## config.mk

```make
export PLATFORM = asap7
export DESIGN_NAME = xorexpand_stream_flat
export DESIGN_NICKNAME = d
export VERILOG_FILES = /design/src/rtl/xorexpand_stream_if.sv /design/src/rtl/xorexpand_stream.sv /design/src/flat_wrapper.sv
export SDC_FILE = /design/constraint.sdc
export NUM_CORES = 1
export LEC_CHECK = 0
export BUFFER_PORTS_ARGS = -buffer_cell BUFx2_ASAP7_75t_R
export CORE_MARGIN = 1.2
export CORE_UTILIZATION = 50
export CORNER = WC
export CTS_CLUSTER_SIZE = 40
export DETAILED_ROUTE_END_ITERATION = 12
export GPL_TIMING_DRIVEN = 0
export PLACE_DENSITY = 0.69
export SLEW_MARGIN = 20
export SYNTH_ARGS = -nofsm -noshare
export SYNTH_HDL_FRONTEND = slang
export SYNTH_SLANG_ARGS = --single-unit
```

## constraint.sdc

```tcl
# times in ps, capacitances in fF
create_clock -name clk -period 609 [get_ports clk]
set_input_delay 0 -clock clk [delete_from_list [all_inputs] [get_ports clk]]
set_output_delay 0 -clock clk [all_outputs]
set_load 5 [all_outputs]
```

## src/rtl/xorexpand_stream_if.sv

```systemverilog
// Seed-in / chunk-out handshake bundle for the streaming XOR-expand PRG.
// The slave modport is the generator's view, the master modport is the
// view of the block that feeds seeds and consumes chunks.
interface xorexpand_stream_if #(
   parameter int RNDSIZE = 16,
   parameter int OUT_W   = 8
);
   localparam int N      = RNDSIZE * (RNDSIZE - 1) / 2;
   localparam int NCHUNK = (N + OUT_W - 1) / OUT_W;
   localparam int CW     = (NCHUNK > 1) ? $clog2(NCHUNK) : 1;

   logic               in_valid;
   logic               in_ready;
   logic [RNDSIZE-1:0] in_seed;
   logic               rekey;
   logic               abort;
   logic               out_valid;
   logic               out_ready;
   logic [OUT_W-1:0]   out_data;
   logic               out_last;
   logic [CW-1:0]      out_idx;
   logic               busy;

   modport slave (
      input  in_valid, in_seed, rekey, abort, out_ready,
      output in_ready, out_valid, out_data, out_last, out_idx, busy
   );

   modport master (
      output in_valid, in_seed, rekey, abort, out_ready,
      input  in_ready, out_valid, out_data, out_last, out_idx, busy
   );
endinterface

```

## src/rtl/xorexpand_stream.sv

```systemverilog
// Streaming XOR-expand PRG: takes an RNDSIZE-bit seed r and emits every
// pairwise XOR r[i]^r[j] (i<j) as OUT_W-bit chunks with backpressure.
// Pair (i,j) lands on expansion bit k = i*RNDSIZE - i*(i+1)/2 + j - i - 1.
// Optional rekey on the last chunk reseeds from the low RNDSIZE bits of the
// current expansion and continues without a bubble.
module xorexpand_stream #(
   parameter int RNDSIZE = 16,
   parameter int OUT_W   = 8
) (
   input logic                  clk,
   input logic                  rst,
   xorexpand_stream_if.slave    bus
);
   localparam int N      = RNDSIZE * (RNDSIZE - 1) / 2;
   localparam int NCHUNK = (N + OUT_W - 1) / OUT_W;
   localparam int CW     = (NCHUNK > 1) ? $clog2(NCHUNK) : 1;
   localparam int PADW   = NCHUNK * OUT_W;

   typedef enum logic [0:0] {IDLE = 1'b0, STREAM = 1'b1} state_t;

   // Full pairwise-XOR expansion of a seed, in k order.
   function automatic logic [N-1:0] expand_seed(input logic [RNDSIZE-1:0] r);
      logic [N-1:0] e;
      int           k;
      e = '0;
      k = 0;
      for (int i = 0; i < RNDSIZE - 1; i++) begin
         for (int j = i + 1; j < RNDSIZE; j++) begin
            e[k] = r[i] ^ r[j];
            k    = k + 1;
         end
      end
      return e;
   endfunction

   // Seed for the next expansion when rekeying: low RNDSIZE expansion bits.
   function automatic logic [RNDSIZE-1:0] rekey_of(input logic [RNDSIZE-1:0] r);
      logic [N-1:0] e;
      e = expand_seed(r);
      return e[RNDSIZE-1:0];
   endfunction

   // Chunk c of the expansion; bits past N in the final chunk read as 0.
   function automatic logic [OUT_W-1:0] chunk_of(input logic [RNDSIZE-1:0] r,
                                                 input logic [CW-1:0]      c);
      logic [PADW-1:0]  pad;
      logic [OUT_W-1:0] d;
      pad        = '0;
      pad[N-1:0] = expand_seed(r);
      for (int b = 0; b < OUT_W; b++) begin
         d[b] = pad[int'(c) * OUT_W + b];
      end
      return d;
   endfunction

   state_t             state_r,  state_nx;
   logic [RNDSIZE-1:0] seed_r,   seed_nx;
   logic [CW-1:0]      cnt_r,    cnt_nx;
   logic               out_valid_r;
   logic [OUT_W-1:0]   out_data_r;
   logic               out_last_r;
   logic [CW-1:0]      out_idx_r;
   logic               busy_r;

   logic               in_ready_s;
   logic               in_hs_s;
   logic               out_hs_s;
   logic               last_s;
   logic [RNDSIZE-1:0] rekey_seed_s;

   // Handshake qualifiers; in_ready must drop in the same cycle as rst/abort.
   always_comb begin
      in_ready_s   = (state_r == IDLE) && !rst && !bus.abort;
      in_hs_s      = bus.in_valid && in_ready_s;
      out_hs_s     = out_valid_r && bus.out_ready;
      last_s       = (cnt_r == CW'(NCHUNK - 1));
      rekey_seed_s = rekey_of(seed_r);
   end

   // Next-state logic for the IDLE/STREAM controller, seed and chunk counter.
   always_comb begin
      state_nx = state_r;
      seed_nx  = seed_r;
      cnt_nx   = cnt_r;
      if (bus.abort) begin
         state_nx = IDLE;
         cnt_nx   = '0;
      end else begin
         case (state_r)
            IDLE: begin
               if (in_hs_s) begin
                  seed_nx  = bus.in_seed;
                  cnt_nx   = '0;
                  state_nx = STREAM;
               end else begin
                  state_nx = IDLE;
               end
            end
            STREAM: begin
               if (out_hs_s) begin
                  if (last_s) begin
                     cnt_nx = '0;
                     if (bus.rekey) begin
                        seed_nx  = rekey_seed_s;
                        state_nx = STREAM;
                     end else begin
                        state_nx = IDLE;
                     end
                  end else begin
                     cnt_nx = cnt_r + CW'(1);
                  end
               end else begin
                  state_nx = STREAM;
               end
            end
            default: begin
               state_nx = IDLE;
               cnt_nx   = '0;
            end
         endcase
      end
   end

   // State registers plus outputs registered from the next-state values.
   always_ff @(posedge clk) begin
      if (rst) begin
         state_r     <= IDLE;
         seed_r      <= '0;
         cnt_r       <= '0;
         out_valid_r <= 1'b0;
         out_data_r  <= '0;
         out_last_r  <= 1'b0;
         out_idx_r   <= '0;
         busy_r      <= 1'b0;
      end else begin
         state_r     <= state_nx;
         seed_r      <= seed_nx;
         cnt_r       <= cnt_nx;
         out_valid_r <= (state_nx == STREAM);
         out_data_r  <= (state_nx == STREAM) ? chunk_of(seed_nx, cnt_nx) : '0;
         out_last_r  <= (state_nx == STREAM) && (cnt_nx == CW'(NCHUNK - 1));
         out_idx_r   <= (state_nx == STREAM) ? cnt_nx : '0;
         busy_r      <= (state_nx != IDLE);
      end
   end

   assign bus.in_ready  = in_ready_s;
   assign bus.out_valid = out_valid_r;
   assign bus.out_data  = out_data_r;
   assign bus.out_last  = out_last_r;
   assign bus.out_idx   = out_idx_r;
   assign bus.busy      = busy_r;
endmodule

```

## src/flat_wrapper.sv

```systemverilog
// flat-port wrapper written by rule: the top's interface ports become plain ports
module xorexpand_stream_flat 
#(
   parameter int RNDSIZE = 16,
   parameter int OUT_W   = 8
)
  (clk, rst, bus_in_valid, bus_in_seed, bus_rekey, bus_abort, bus_out_ready, bus_in_ready, bus_out_valid, bus_out_data, bus_out_last, bus_out_idx, bus_busy);
  xorexpand_stream_if #(.RNDSIZE(RNDSIZE), .OUT_W(OUT_W)) bus_i ();
  input logic clk;
  input logic rst;
  input wire logic [$bits(bus_i.in_valid)-1:0] bus_in_valid;
  input wire logic [$bits(bus_i.in_seed)-1:0] bus_in_seed;
  input wire logic [$bits(bus_i.rekey)-1:0] bus_rekey;
  input wire logic [$bits(bus_i.abort)-1:0] bus_abort;
  input wire logic [$bits(bus_i.out_ready)-1:0] bus_out_ready;
  output wire logic [$bits(bus_i.in_ready)-1:0] bus_in_ready;
  output wire logic [$bits(bus_i.out_valid)-1:0] bus_out_valid;
  output wire logic [$bits(bus_i.out_data)-1:0] bus_out_data;
  output wire logic [$bits(bus_i.out_last)-1:0] bus_out_last;
  output wire logic [$bits(bus_i.out_idx)-1:0] bus_out_idx;
  output wire logic [$bits(bus_i.busy)-1:0] bus_busy;
  assign bus_i.in_valid = bus_in_valid;
  assign bus_i.in_seed = bus_in_seed;
  assign bus_i.rekey = bus_rekey;
  assign bus_i.abort = bus_abort;
  assign bus_i.out_ready = bus_out_ready;
  assign bus_in_ready = bus_i.in_ready;
  assign bus_out_valid = bus_i.out_valid;
  assign bus_out_data = bus_i.out_data;
  assign bus_out_last = bus_i.out_last;
  assign bus_out_idx = bus_i.out_idx;
  assign bus_busy = bus_i.busy;
  xorexpand_stream #(.RNDSIZE(RNDSIZE), .OUT_W(OUT_W)) u_core (.clk(clk), .rst(rst), .bus(bus_i));
endmodule
```

* Yosys cells after proc, flatten, opt, wreduce, memory -nomap -nowiden
Cells that the tools add are included.
** Storage, ports and cells
- Bits in registers :: 34
- Latch bits :: 0
- RAM bits :: 0
- ROM bits :: 0
- Input port bits :: 22
- Output and inout port bits :: 16
- Memories kept :: 0
** Cells by class
- Add/subtract/negate cells :: 8
- Multiply operators :: 0
- Divide/modulo/power cells :: 0
- Order comparisons :: 8
- Equal/unequal tests :: 2
- Shift operators :: 0
- Muxes and demuxes :: 40
- Bitwise logic cells :: 138
- Reductions and logical operators :: 8
** Operators by type and width (count)
- 32-bit by 9-bit < comparator with 1-bit output (second input constant) :: 7
- 1-bit XOR :: 136
- 16-bit 2-to-1 mux :: 5
- 1-bit binary-select mux with 7-bit select :: 7
- 7-bit by 3-bit adder with 8-bit output (second input constant) :: 4
- 16-bit one-hot mux with 2 select lines :: 1
- 1-bit 2-to-1 mux :: 20
- 7-bit by 2-bit adder with 8-bit output (second input constant) :: 2
- 4-bit 2-to-1 mux :: 4
- 7-bit by 1-bit adder with 8-bit output (second input constant) :: 1
- 4-bit equality test (second input constant) :: 2
- 7-bit by 8-bit < comparator with 1-bit output (second input constant) :: 1
- 4-bit one-hot mux with 2 select lines :: 1
- 1-bit logical AND :: 5
- 4-bit by 1-bit adder with 4-bit output (second input constant) :: 1
- 1-bit binary-select mux with 4-bit select :: 1
- 1-bit logical NOT :: 2
- 1-bit inverter :: 2
- 1-bit one-hot mux with 2 select lines :: 1
- 2-bit OR reduction :: 1

* Logic depth before layout (Yosys ltp)
Gate-level depths: netlist (run 1).
- Word-level depth :: 11
- Mapped depth :: 13
- Gate-level depth less buffers :: 9

* Worst setup path after synthesis (run 1)
OpenSTA, ideal clock, no wires.
- Kind :: register -> register
- From :: register u_core.cnt_r[1]
- To :: register u_core.out_data_r[0], in the netlist u_core.bus.out_data[0]
- Library setup time :: 8.2 ps
- Arrival :: 650.0 ps
- Setup slack :: -49.3 ps
- Stages on the path, launching flop included :: 12
- Buffers on the path :: 2
- Clock period less this slack :: 658.3 ps
- Cell sequence :: DFFHQNx1 > OR3x1 > OR5x2 > OA22x2 > OA211x2 > BUFx3 > OAI21x1 > XNOR2x2 > AND2x2 > OR3x1 > AO32x1 > BUFx3
** On the way
- Cells in the longest elaborated chain, start to end :: 8
- Elaborated cells on any way between the ends :: 34
** Ends and longest elaborated chain
- from (decl) :: RTL line xorexpand_stream.sv:58 : logic [CW-1:0] cnt_r, cnt_nx;
- from (signal assigned) :: RTL line xorexpand_stream.sv:138 : cnt_r <= cnt_nx;
- branches (longest 8 deep; another with 4-bit by 1-bit adder with 4-bit output)
- to (signal assigned) :: RTL line xorexpand_stream.sv:140 : out_data_r <= (state_nx == STREAM) ? chunk_of(seed_nx, cnt_nx) : '0;
- to (decl) :: RTL line xorexpand_stream.sv:60 : logic [OUT_W-1:0] out_data_r;
Parallel ways; which one is timed is not known. The select of a mux whose other input is x is not followed.
A chain may end at the register's enable or synchronous reset.

* Worst setup path after layout (run 1)
- From :: register u_core.cnt_r[2]
- To :: register u_core.out_data_r[6], in the netlist u_core.bus.out_data[6]
** On the way
- Cells in the longest elaborated chain, start to end :: 9
- Elaborated cells on any way between the ends :: 141
** Ends and longest elaborated chain
- 4-bit by 1-bit adder with 4-bit output or 4-bit equality test (tied branches) :: RTL line xorexpand_stream.sv:110, xorexpand_stream.sv:76
- 4-bit 2-to-1 mux or 16-bit 2-to-1 mux (tied branches) :: RTL line xorexpand_stream.sv:101 : if (last_s) begin
- 4-bit 2-to-1 mux or 16-bit 2-to-1 mux (tied branches) :: RTL line xorexpand_stream.sv:100 : if (out_hs_s) begin
- 4-bit one-hot mux with 2 select lines or 16-bit one-hot mux with 2 select lines (tied branches) :: RTL line xorexpand_stream.sv:89 : case (state_r)
- 4-bit 2-to-1 mux or 16-bit 2-to-1 mux (tied branches) :: RTL line xorexpand_stream.sv:85 : if (bus.abort) begin
- 7-bit by 3-bit adder with 8-bit output or 1-bit XOR (tied branches) :: RTL line xorexpand_stream.sv:51, xorexpand_stream.sv:29
- 1-bit binary-select mux with 7-bit select :: RTL line xorexpand_stream.sv:51 : d[b] = pad[int'(c) * OUT_W + b];
- 1-bit 2-to-1 mux (not written as such) (2 in a row) :: RTL line xorexpand_stream.sv:51
Several ways; a longest one is shown, not always the timed one. The select of a mux whose other input is x is not followed.

==> metrics.md, run 1 <==
| Metric | Value |
|---|---|
| Status | `complete, but fails checks` |
| Failing checks | `setup timing` |
| FF+latch count, synth | `34` |
| Largest cells by area after synthesis | `DFFHQNx1 14%, XNOR2x2 13%, XOR2x2 9.6%` |
| Routed via count | `5544` |
| Net Sw Frac | `30.50%` |
| Slew HR | `55.74%` |
| Worst-margin pin slew | `141.6 ps` |
| Drc violations | `0` |
| Tcrit/Tclk final | `108.1%` |
| Min-delay worst type | `in2reg` |
| Layout Nets | `679` |
| Clock Power Share | `22.3%` |
| Fin cells | `742` |
| Synth cell types | `46` |
| CP Launch Point | `u_core.cnt_r[2]$_SDFF_PP0_` |
| Setup tns final | `-290.4 ps` |
| Avg Vias per Cell | `7.472` |
| Ys async rst share | `0%` |
| Leak pwr | `1105 nW` |
| Routability congestion estimate | `0.6279` |
| Initial Util | `52.00%` |
| GR Overflow Total | `0` |
| Max-Cap Viols | `0` |
| CTS Sinks | `34` |
| TritonCTS clock tree | `done` |
| R2r setup slk | `-49 ps` |
| Max IR drop VDD | `1.053 mV` |
| CTS max path bufs | `2` |
| Max-slew violations | `0` |
| Maximum operating frequency | `1519 MHz` |
| Share of layout cells above drive strength 1 | `59.73%` |
| H-tree levels | `2` |
| RSZ-0062 raised after global routing | `yes` |
| Hold Fails Final Rpt | `0` |
| Largest net degree at the start of global routing | `12` |
| Die area | `198.8 um^2` |
| CTS Root Buffer Type | `BUFx4` |
| Internal | `157.5 uW` |
| Placed Instances | `676` |
| Sequential power share | `25.0%` |
| DIE WIDTH | `14.10 um` |
| Setup-failing EPs final | `8` |
| CP endpoint kind | `flip-flop` |
| Synthesized instance count | `555` |
| Syn Nets | `577` |
| Reg clk slew, reported paths | `35 ps` |
| CP startpoint kind | `flip-flop` |
| Critical Path AT | `718 ps` |
| Routed WL | `1.795 mm` |
| Crit path capture | `u_core.bus.out_data[6]$_SDFF_PP0_` |
| Vias in the first global route | `4788` |
| Total track usage | `10.89%` |
| # diodes | `0` |
| Most common cell in the netlist | `XNOR2x2` |
| Setup WS post-layout | `-49.49 ps` |
| Antenna Violating Nets Remaining | `0` |
| Fin crit period | `658.5 ps` |
| Yosys top cell area share | `14.48%` |
| Drt first pass iters | `4` |
| Synthesized area per cell | `0.1234 um^2` |
| Main synth FF type | `DFFHQNx1` |
| Reg2Reg Depth | `12` |
| Io pins | `38` |
| Die height | `14.10 um` |
| Layout area overhead | `17.21%` |
| Worst endpoint required time | `668 ps` |
| R2r startpoint | `u_core.cnt_r[2]$_SDFF_PP0_` |
| IO buf count | `37` |
| First-pass GRT wire length | `2.651 mm` |
| Kind of critical path | `reg2reg` |
| Synth cell count leaders | `57 x XNOR2x2, 41 x AND2x2, 41 x XOR2x2` |
| Cell accounting for the most synthesized area | `DFFHQNx1` |
| Synth Warn # | `1` |
| FP Rows | `42` |
| Core ar. | `131.7 um^2` |
| WL/cell | `2.419 um` |
| Power share of the combinational group | `52.7%` |
| Clk_skew | `6.176 ps` |
| TritonCTS buffer count | `5` |
| Seq/Total Area, Yosys | `14.48%` |
| Post-DP HPWL | `1.301 mm` |
| RR Endpoint | `u_core.bus.out_data[6]$_SDFF_PP0_` |
| Switch Pwr | `69.60 uW` |
| DR iter-0 viols | `195` |
| Clock latency on the worst-skew pair | `83 ps` |
| Power density over the cells | `2843 nW/um^2` |
| CP Max Fanout | `5` |
| Synthesized cell area | `68.47 um^2` |
power groups by stage:
stage	logic (mW)	registers (mW)	clock network (mW)
after floorplan	0.0987	0.0585	0
after global placement	0.111	0.0589	0
after detailed placement	0.112	0.0590	0
after CTS	0.116	0.0570	0.0510
after global routing	0.124	0.0571	0.0529
final	0.120	0.0570	0.0509
cells in the final DEF (no fill, tap or decap), types with 6 or more instances in the layout:
cell      instances
AND2x2           41
AND3x1           29
AO21x1           29
AO32x1            8
AOI21x1           9
BUFx2            95
BUFx3            29
BUFx4f            6
BUFx6f           23
DFFHQNx1         34
INVx1            35
NAND2x1          37
NOR2x1           19
OA211x2          36
OA21x2           24
OR2x2             7
OR3x1            11
OR4x1             6
XNOR2x1           9
XNOR2x2          57
XOR2x2           41
cells by family (layout without fill, tap and decap cells):
family          after synthesis  after routing  synth area share (%)
xor+xnor                    112            112                 26.53
buf+inv                      96            199                 10.97
simple gates                169            169                 22.66
compound gates              144            144                 25.36
flops                        34             34                 14.48
timing repair:
action,CTS,global route
pin swaps,20,14
cloned,4,1
hold buffers,1,0
endpoints found under the hold margin,2,0
setup buffers,36,20
gates resized for setup,14,11
setup endpoints to repair,8,8
per-stage QoR:
step	worst slack (ps)	hold WS [ps]	utilization [%]	instance area (um^2)	power [mW]
floorplan	-36.28	39.05	-	68.56	0.1572
global placement	-78.88	90.80	55.98	73.70	0.1703
detailed placement	-79.84	92.35	55.98	73.70	0.1710
CTS	-45.98	21.70	59.72	78.63	0.2244
global route	-59.35	24.08	60.95	80.25	0.2340
finish	-49.49	25.54	60.95	80.25	0.2282
worst min path at each step:
stage	start	endpoint	slack [ps]	cells after the start
6_report	rst	u_core.seed_r[9]$_SDFF_PP0_	26	4
5_1_grt	rst	u_core.seed_r[9]$_SDFF_PP0_	24	4
4_1_cts	rst	u_core.seed_r[11]$_SDFF_PP0_	22	4
3_5_place_dp	rst	u_core.seed_r[11]$_SDFF_PP0_	92	3
3_3_place_gp	rst	u_core.seed_r[11]$_SDFF_PP0_	91	3
2_1_floorplan	rst	u_core.seed_r[11]$_SDFF_PP0_	39	2
routing by layer:
| layer | track usage [%] | up-vias | routed length [um] |
|---|---|---|---|
| M7 | 0 | - | 0 |
| M6 | 0 | 0 | 2 |
| M5 | 2.253 | 2 | 44 |
| M4 | 2.701 | 42 | 240 |
| M3 | 21.47 | 434 | 859 |
| M2 | 26.26 | 2965 | 650 |
| M1 | - | 2101 | - |
final cells by class:
| class | count | area [um^2] |
|---|---|---|
| buffer | 55 | 5.672 |
| clock buffer | 8 | 1.268 |
| sequential | 34 | 9.914 |
| inverter | 37 | 1.662 |
| fill | 687 | 51.41 |
| tap | 84 | 2.449 |
| timing repair buffer | 99 | 8.106 |
| multi-input combinational | 425 | 51.18 |
state kept, by name (all words and copies together) (netlist names):
register             count
u_core.bus.out_idx       4
u_core.bus.out_data      8
u_core.bus.busy          1
u_core.cnt_r             4
u_core.bus.out_last      1
u_core.seed_r           16
critical path, cell delays in order (launching register included):
cell	delay (ps)
DFFHQNx1	93
OR3x1	68
OR4x1	69
BUFx6f	35
OR3x1	48
AO32x1	54
BUFx6f	37
BUFx12f	30
XOR2x2	49
NAND2x1	11
OA211x2	54
OAI21x1	18
AND5x1	63
(Power assumes the default switching activity.)
==> run 2: changes to the inputs <==
--- a/config.mk
+++ b/config.mk
@@ -7,13 +7,13 @@
 export LEC_CHECK = 0
 export BUFFER_PORTS_ARGS = -buffer_cell BUFx2_ASAP7_75t_R
 export CORE_MARGIN = 1.2
-export CORE_UTILIZATION = 50
+export CORE_UTILIZATION = 45
 export CORNER = WC
 export CTS_CLUSTER_SIZE = 40
 export DETAILED_ROUTE_END_ITERATION = 12
 export GPL_TIMING_DRIVEN = 0
-export PLACE_DENSITY = 0.69
-export SLEW_MARGIN = 20
+export PLACE_DENSITY = 0.63
+export SLEW_MARGIN = 25
 export SYNTH_ARGS = -nofsm -noshare
 export SYNTH_HDL_FRONTEND = slang
 export SYNTH_SLANG_ARGS = --single-unit
==> run 2 against run 1 <==
Critical path type unchanged. Sequential cell count unchanged. Largest cell class unchanged. Highest routed layer unchanged. Total power down 0.31%. Critical endpoint unchanged. Sequential share of layout area rose by 0.25 points. Clock skew shrank 1.0 ps. Global-route usage decreased by 0.51 points. The run still ends with setup timing unresolved.
==> metrics.md, run 2 (synthesized netlist as in run 1, its figures left out) <==
| Metric | Value |
|---|---|
| Status | `complete, but fails checks` |
| Failing checks | `setup timing` |
| R2r setup slk | `-40 ps` |
| TritonCTS clock tree | `done` |
| Setup tns final | `-267.1 ps` |
| Reg2Reg Depth | `12` |
| WL M4 | `204 um` |
| R2r startpoint | `u_core.cnt_r[3]$_SDFF_PP0_` |
| IO buf count | `37` |
| Slew HR | `56.12%` |
| Routability congestion estimate | `0.6220` |
| Avg Vias per Cell | `7.664` |
| Clk_skew | `5.137 ps` |
| Routed via count | `5572` |
| Largest net degree at the start of global routing | `12` |
| Footprint of the multi-input gates | `51.18 um^2` |
| Max-slew violations | `0` |
| Setup-failing EPs final | `8` |
| Critical Path AT | `710 ps` |
| Reg clk slew, reported paths | `34 ps` |
| CP Max Fanout | `8` |
| Drt first pass iters | `4` |
| Core ar. | `148.9 um^2` |
| Die area | `217.1 um^2` |
| DIE WIDTH | `14.73 um` |
| Die height | `14.73 um` |
| CP max stage delay | `87 ps` |
| Crit-path cells | `OR3x1 -> OR4x1 -> BUFx6f -> OR3x1 -> AO32x1 -> BUFx6f -> BUFx12f -> XOR2x2 -> NAND2x1 -> OA211x2 -> OAI21x1 -> AND5x1` |
| Worst-margin pin slew | `140.4 ps` |
| Critical-path top delay cell | `DFFHQNx1` |
| FP Rows | `45` |
| CTS max path bufs | `2` |
| Tcrit/Tclk final | `106.6%` |
| Wire length on M3 | `890 um` |
| Biggest register | `u_core.seed_r` |
| TritonCTS buffer count | `5` |
| CP endpoint kind | `flip-flop` |
| Vias in the first global route | `4912` |
| Min-delay worst type | `in2reg` |
| Commonest non-fill, non-tap cells in the layout | `82 x BUFx2, 57 x XNOR2x2, 41 x AND2x2, 41 x XOR2x2, 37 x NAND2x1` |
| Max-Cap Viols | `0` |
| Antenna Violating Nets Remaining | `0` |
| Io pins | `38` |
| CP Launch Point | `u_core.cnt_r[3]$_SDFF_PP0_` |
| WL/cell | `2.527 um` |
| Power density over the cells | `2893 nW/um^2` |
| First-pass GRT wire length | `2.741 mm` |
| Routed WL | `1.837 mm` |
| RSZ-0062 raised after global routing | `yes` |
| CP startpoint kind | `flip-flop` |
| M2 wire length | `698 um` |
| Crit path capture | `u_core.bus.out_data[6]$_SDFF_PP0_` |
| Kind of critical path | `reg2reg` |
| Total track usage | `10.38%` |
| Placed Instances | `682` |
| Fin crit period | `649.4 ps` |
| RR Endpoint | `u_core.bus.out_data[6]$_SDFF_PP0_` |
| Leading cell type in the layout, fill and taps excluded | `BUFx2` |
| Fin cells | `727` |
| Hold Fails Final Rpt | `0` |
| Clock latency on the worst-skew pair | `83 ps` |
| Share of layout cells above drive strength 1 | `58.40%` |
| Drc violations | `0` |
| Max reg flops | `16` |
| Worst endpoint required time | `670 ps` |
| DR iter-0 viols | `117` |
| Leak pwr | `1051 nW` |
| Setup WS post-layout | `-40.38 ps` |
| Layout area overhead | `14.84%` |
| H-tree levels | `2` |
| # diodes | `0` |
| Maximum operating frequency | `1540 MHz` |
| Post-DP HPWL | `1.342 mm` |
| Initial Util | `45.97%` |
| Hold WS | `25.06 ps` |
| GR Overflow Total | `0` |
| Sequential cell area | `9.914 um^2` |
| Layout Nets | `658` |
| CTS Sinks | `34` |
| CTS Root Buffer Type | `BUFx4` |
| Max IR drop VDD | `1.170 mV` |
| Filler instances | `804` |
==> run 2: how the worst min path moves through the flow <==
stage	from	cells past startpoint	endpoint
after floorplan	rst	2	u_core.seed_r[11]$_SDFF_PP0_
after global placement	rst	3	u_core.seed_r[11]$_SDFF_PP0_
after detailed placement	rst	3	u_core.seed_r[11]$_SDFF_PP0_
after CTS	rst	4	u_core.seed_r[9]$_SDFF_PP0_
after global routing	bus_rekey	3	u_core.bus.busy$_SDFF_PP0_
final	rst	4	u_core.seed_r[11]$_SDFF_PP0_
==> run 2: layer usage <==
layer | global-route usage, % | part of all wire, % | up-vias
M7 | 0 | 0 | -
M4 | 2.861 | 11 | 47
M6 | 0 | 0.16 | 0
M1 | - | - | 2058
M3 | 21.11 | 48 | 393
M2 | 24.16 | 38 | 3072
M5 | 1.966 | 2.2 | 2
==> run 2: per-stage QoR <==
stage          setup WS [ps]  total power, mW  util (%)  cell area (um^2)
2_1_floorplan         -36.28           0.1572         -             68.56
3_3_place_gp          -81.28           0.1708     49.60             73.88
3_5_place_dp          -79.47           0.1714     49.60             73.88
4_1_cts               -46.87           0.2261     52.58             78.31
5_1_grt               -58.34           0.2331     52.79             78.63
6_report              -40.38           0.2274     52.79             78.63
==> run 2: timing repair <==
action                                 4_1_cts  5_1_grt
pin swaps                                   18        9
cloned                                       3        0
endpoints found under the hold margin        1        0
hold buffers                                 1        0
setup buffers                               33        4
gates resized for setup                     13        9
setup endpoints to repair                    8        8
==> run 2: layout make-up <==
| cell class | instances | share of cell area (%) |
|---|---|---|
| Sequential cell | 34 | 12.61 |
| Timing Repair Buffer | 77 | 7.732 |
| Tap cell | 90 | 3.338 |
| Inverter | 37 | 2.114 |
| Buffer | 56 | 7.510 |
| Multi-Input combinational cell | 425 | 65.08 |
| Clock buffer | 8 | 1.613 |
==> run 2: power breakdown <==
| group | switching (mW) | internal, mW | total (mW) |
|---|---|---|---|
| sequential | 0.00194 | 0.0549 | 0.0569 |
| clock | 0.0189 | 0.0321 | 0.0510 |
| combinational | 0.0491 | 0.0695 | 0.120 |
| total | 0.0699 | 0.157 | 0.227 |
==> run 2: critical path, delay by kind of cell (launching register included) <==
kind	cells	cell delay [ps]
simple gates	5	257
buf+inv	3	101
compound gates	3	126
flops	1	87
xor+xnor	1	50
==> run 3: changes to the inputs <==
--- a/config.mk
+++ b/config.mk
@@ -6,13 +6,15 @@
 export NUM_CORES = 1
 export LEC_CHECK = 0
 export BUFFER_PORTS_ARGS = -buffer_cell BUFx2_ASAP7_75t_R
+export CELL_PAD_IN_SITES_DETAIL_PLACEMENT = 0
+export CELL_PAD_IN_SITES_GLOBAL_PLACEMENT = 1
 export CORE_MARGIN = 1.2
-export CORE_UTILIZATION = 45
+export CORE_UTILIZATION = 44
 export CORNER = WC
 export CTS_CLUSTER_SIZE = 40
 export DETAILED_ROUTE_END_ITERATION = 12
 export GPL_TIMING_DRIVEN = 0
-export PLACE_DENSITY = 0.63
+export PLACE_DENSITY = 0.75
 export SLEW_MARGIN = 25
 export SYNTH_ARGS = -nofsm -noshare
 export SYNTH_HDL_FRONTEND = slang
==> run 3 against run 2 <==
The flow still finishes with violations (setup timing). Die area increased by 1.9%. Critical path depth decreased by 1. Routed wire length increased by 1.6%. Clock power decreased by 37%. Design area decreased by 1.9%. First-iteration DRC count increased by 6.8%. Total power decreased by 9.0%. Count of clock-buffer cells in the layout decreased by 2. Cell count decreased by 0.83%. Critical path type unchanged. Largest power group unchanged.
==> metrics.md, run 3 (synthesized netlist as in run 1, its figures left out) <==
| Metric | Value |
|---|---|
| Status | `complete, but fails checks` |
| Failing checks | `setup timing` |
| CTS Sinks | `34` |
| Worst-margin pin slew | `144.7 ps` |
| Critical-path top delay cell | `DFFHQNx1` |
| Io pins | `38` |
| Sequential cell area | `9.914 um^2` |
| CTS max path bufs | `2` |
| Maximum operating frequency | `1510 MHz` |
| Critical Path AT | `723 ps` |
| Fin crit period | `662.1 ps` |
| # diodes | `0` |
| Wire length on M3 | `897 um` |
| WL M4 | `186 um` |
| Hold WS | `23.87 ps` |
| Leading cell type in the layout, fill and taps excluded | `BUFx2` |
| Leak pwr | `1021 nW` |
| Post-DP HPWL | `1.354 mm` |
| Layout area overhead | `12.65%` |
| Pwr Total | `207.1 uW` |
| Tcrit/Tclk final | `108.7%` |
| Slew HR | `54.79%` |
| Largest net degree at the start of global routing | `12` |
| M2 wire length | `751 um` |
| Biggest register | `u_core.seed_r` |
| Layout Nets | `653` |
| Drt first pass iters | `4` |
| RSZ-0062 raised after global routing | `yes` |
| Power density over the cells | `2685 nW/um^2` |
| CTS Root Buffer Type | `BUFx4` |
| Worst endpoint required time | `670 ps` |
| Min-delay worst type | `in2reg` |
| FP Rows | `45` |
| First-pass GRT wire length | `2.742 mm` |
| Antenna Violating Nets Remaining | `0` |
| Share of layout cells above drive strength 1 | `58.00%` |
| Initial Util | `45.37%` |
| Max reg flops | `16` |
| Die height | `14.87 um` |
| Routability congestion estimate | `0.6005` |
| Commonest non-fill, non-tap cells in the layout | `83 x BUFx2, 57 x XNOR2x2, 41 x AND2x2, 41 x XOR2x2, 37 x NAND2x1` |
| CP max stage delay | `92 ps` |
| Clk_skew | `5.475 ps` |
| Routed via count | `5447` |
| Reg clk slew, reported paths | `33 ps` |
| H-tree levels | `2` |
| Drc violations | `0` |
| Crit-path cells | `OR3x1 -> BUFx3 -> OR5x2 -> OA211x2 -> OA31x2 -> BUFx6f -> XNOR2x2 -> NAND2x1 -> OA211x2 -> OAI21x1 -> AND5x1` |
| TritonCTS buffer count | `5` |
| Filler instances | `837` |
| IO buf count | `37` |
| Footprint of the multi-input gates | `51.06 um^2` |
| Die area | `221.2 um^2` |
| DIE WIDTH | `14.87 um` |
| Clock latency on the worst-skew pair | `82 ps` |
| Setup-failing EPs final | `8` |
| CP endpoint kind | `flip-flop` |
| Routed WL | `1.867 mm` |
| Core ar. | `150.9 um^2` |
| Hold Fails Final Rpt | `0` |
| Most common cell on crit path | `OA211x2` |
| TritonCTS clock tree | `done` |
| GR Overflow Total | `0` |
| Setup WS post-layout | `-53.06 ps` |
| CP startpoint kind | `flip-flop` |
| Kind of critical path | `reg2reg` |
| Total track usage | `9.963%` |
| WL/cell | `2.589 um` |
| DR iter-0 viols | `125` |
| Max-Cap Viols | `0` |
| Max IR drop VDD | `0.8909 mV` |
| CP Max Fanout | `10` |
| Vias in the first global route | `4798` |
| Max-slew violations | `0` |
| Avg Vias per Cell | `7.555` |
[run 3: changes by cell type in the layout (fill, tap and decap cells not counted), sizes merged]
| cell | before | now |
|---|---|---|
| INV | 37 | 38 |
| BUF | 141 | 134 |
[run 3: timing repair]
| item | CTS | global route |
|---|---|---|
| gates resized for setup | 8 | 1 |
| cloned | 3 | 1 |
| hold buffers | 1 | 0 |
| endpoints found under the hold margin | 2 | 0 |
| endpoints found under the setup margin | 8 | 8 |
| setup buffers | 19 | 10 |
| pin swaps | 9 | 12 |
[run 3: area by class of cell]
class | count | area share [%]
Multi-Input combinational cell | 425 | 66.20
Sequential cell | 34 | 12.85
Buffer | 57 | 7.543
Timing Repair Buffer | 71 | 6.938
Tap cell | 90 | 3.403
Inverter | 37 | 2.155
Clock buffer | 6 | 0.8129
Clock inverter | 1 | 0.09452
[run 3: worst paths after layout]
check / depth (start not counted) / startpoint / slack [ps] / end
setup / recovery: 11 / u_core.cnt_r[1]$_SDFF_PP0_ / -53 / u_core.bus.out_data[6]$_SDFF_PP0_
hold / removal: 4 / rst / 24 / u_core.seed_r[11]$_SDFF_PP0_
setup reg to reg: 11 / u_core.cnt_r[1]$_SDFF_PP0_ / -53 / u_core.bus.out_data[6]$_SDFF_PP0_
hold reg to reg: 4 / u_core.cnt_r[2]$_SDFF_PP0_ / 177 / u_core.cnt_r[3]$_SDFF_PP0_
[run 3: per-layer routing]
metal | global-route usage, % | share of wire, % | up-vias
M4 | 2.036 | 10 | 35
M6 | 0 | 0 | 0
M5 | 1.738 | 1.7 | 0
M2 | 24.18 | 40 | 3003
M7 | 0 | 0 | -
M1 | - | - | 2047
M3 | 19.93 | 48 | 362
[run 3: power breakdown]
group          leakage [nW]  total (mW)  switching (mW)  internal [mW]
Combinational           921       0.118          0.0491         0.0678
Clock                  11.2      0.0323          0.0178         0.0145
Sequential             89.1      0.0569         0.00192         0.0549
Total                  1020       0.207          0.0688          0.137
[run 3: stage by stage]
stage          cells  instance area, um^2  TNS (ps)  utilization, %  setup WS, ps
2_1_floorplan    555                68.56    -159.7               -        -36.28
3_3_place_gp     682                73.88    -546.8           48.96        -82.40
3_5_place_dp     682                73.88    -568.9           48.96        -83.37
4_1_cts          712                76.53    -383.0           50.71        -55.05
5_1_grt          721                77.13    -432.2           51.11        -62.79
6_report         721                77.13    -342.9           51.11        -53.06
[run 3: critical path, delay by kind of cell (launching register included)]
| family | cells | cell delay, ps |
|---|---|---|
| AND/OR/NAND/NOR | 4 | 223 |
| AO/OA/AOI/OAI | 4 | 191 |
| flip-flops | 1 | 92 |
| buffers and inverters | 2 | 82 |
| XOR/XNOR | 1 | 48 |
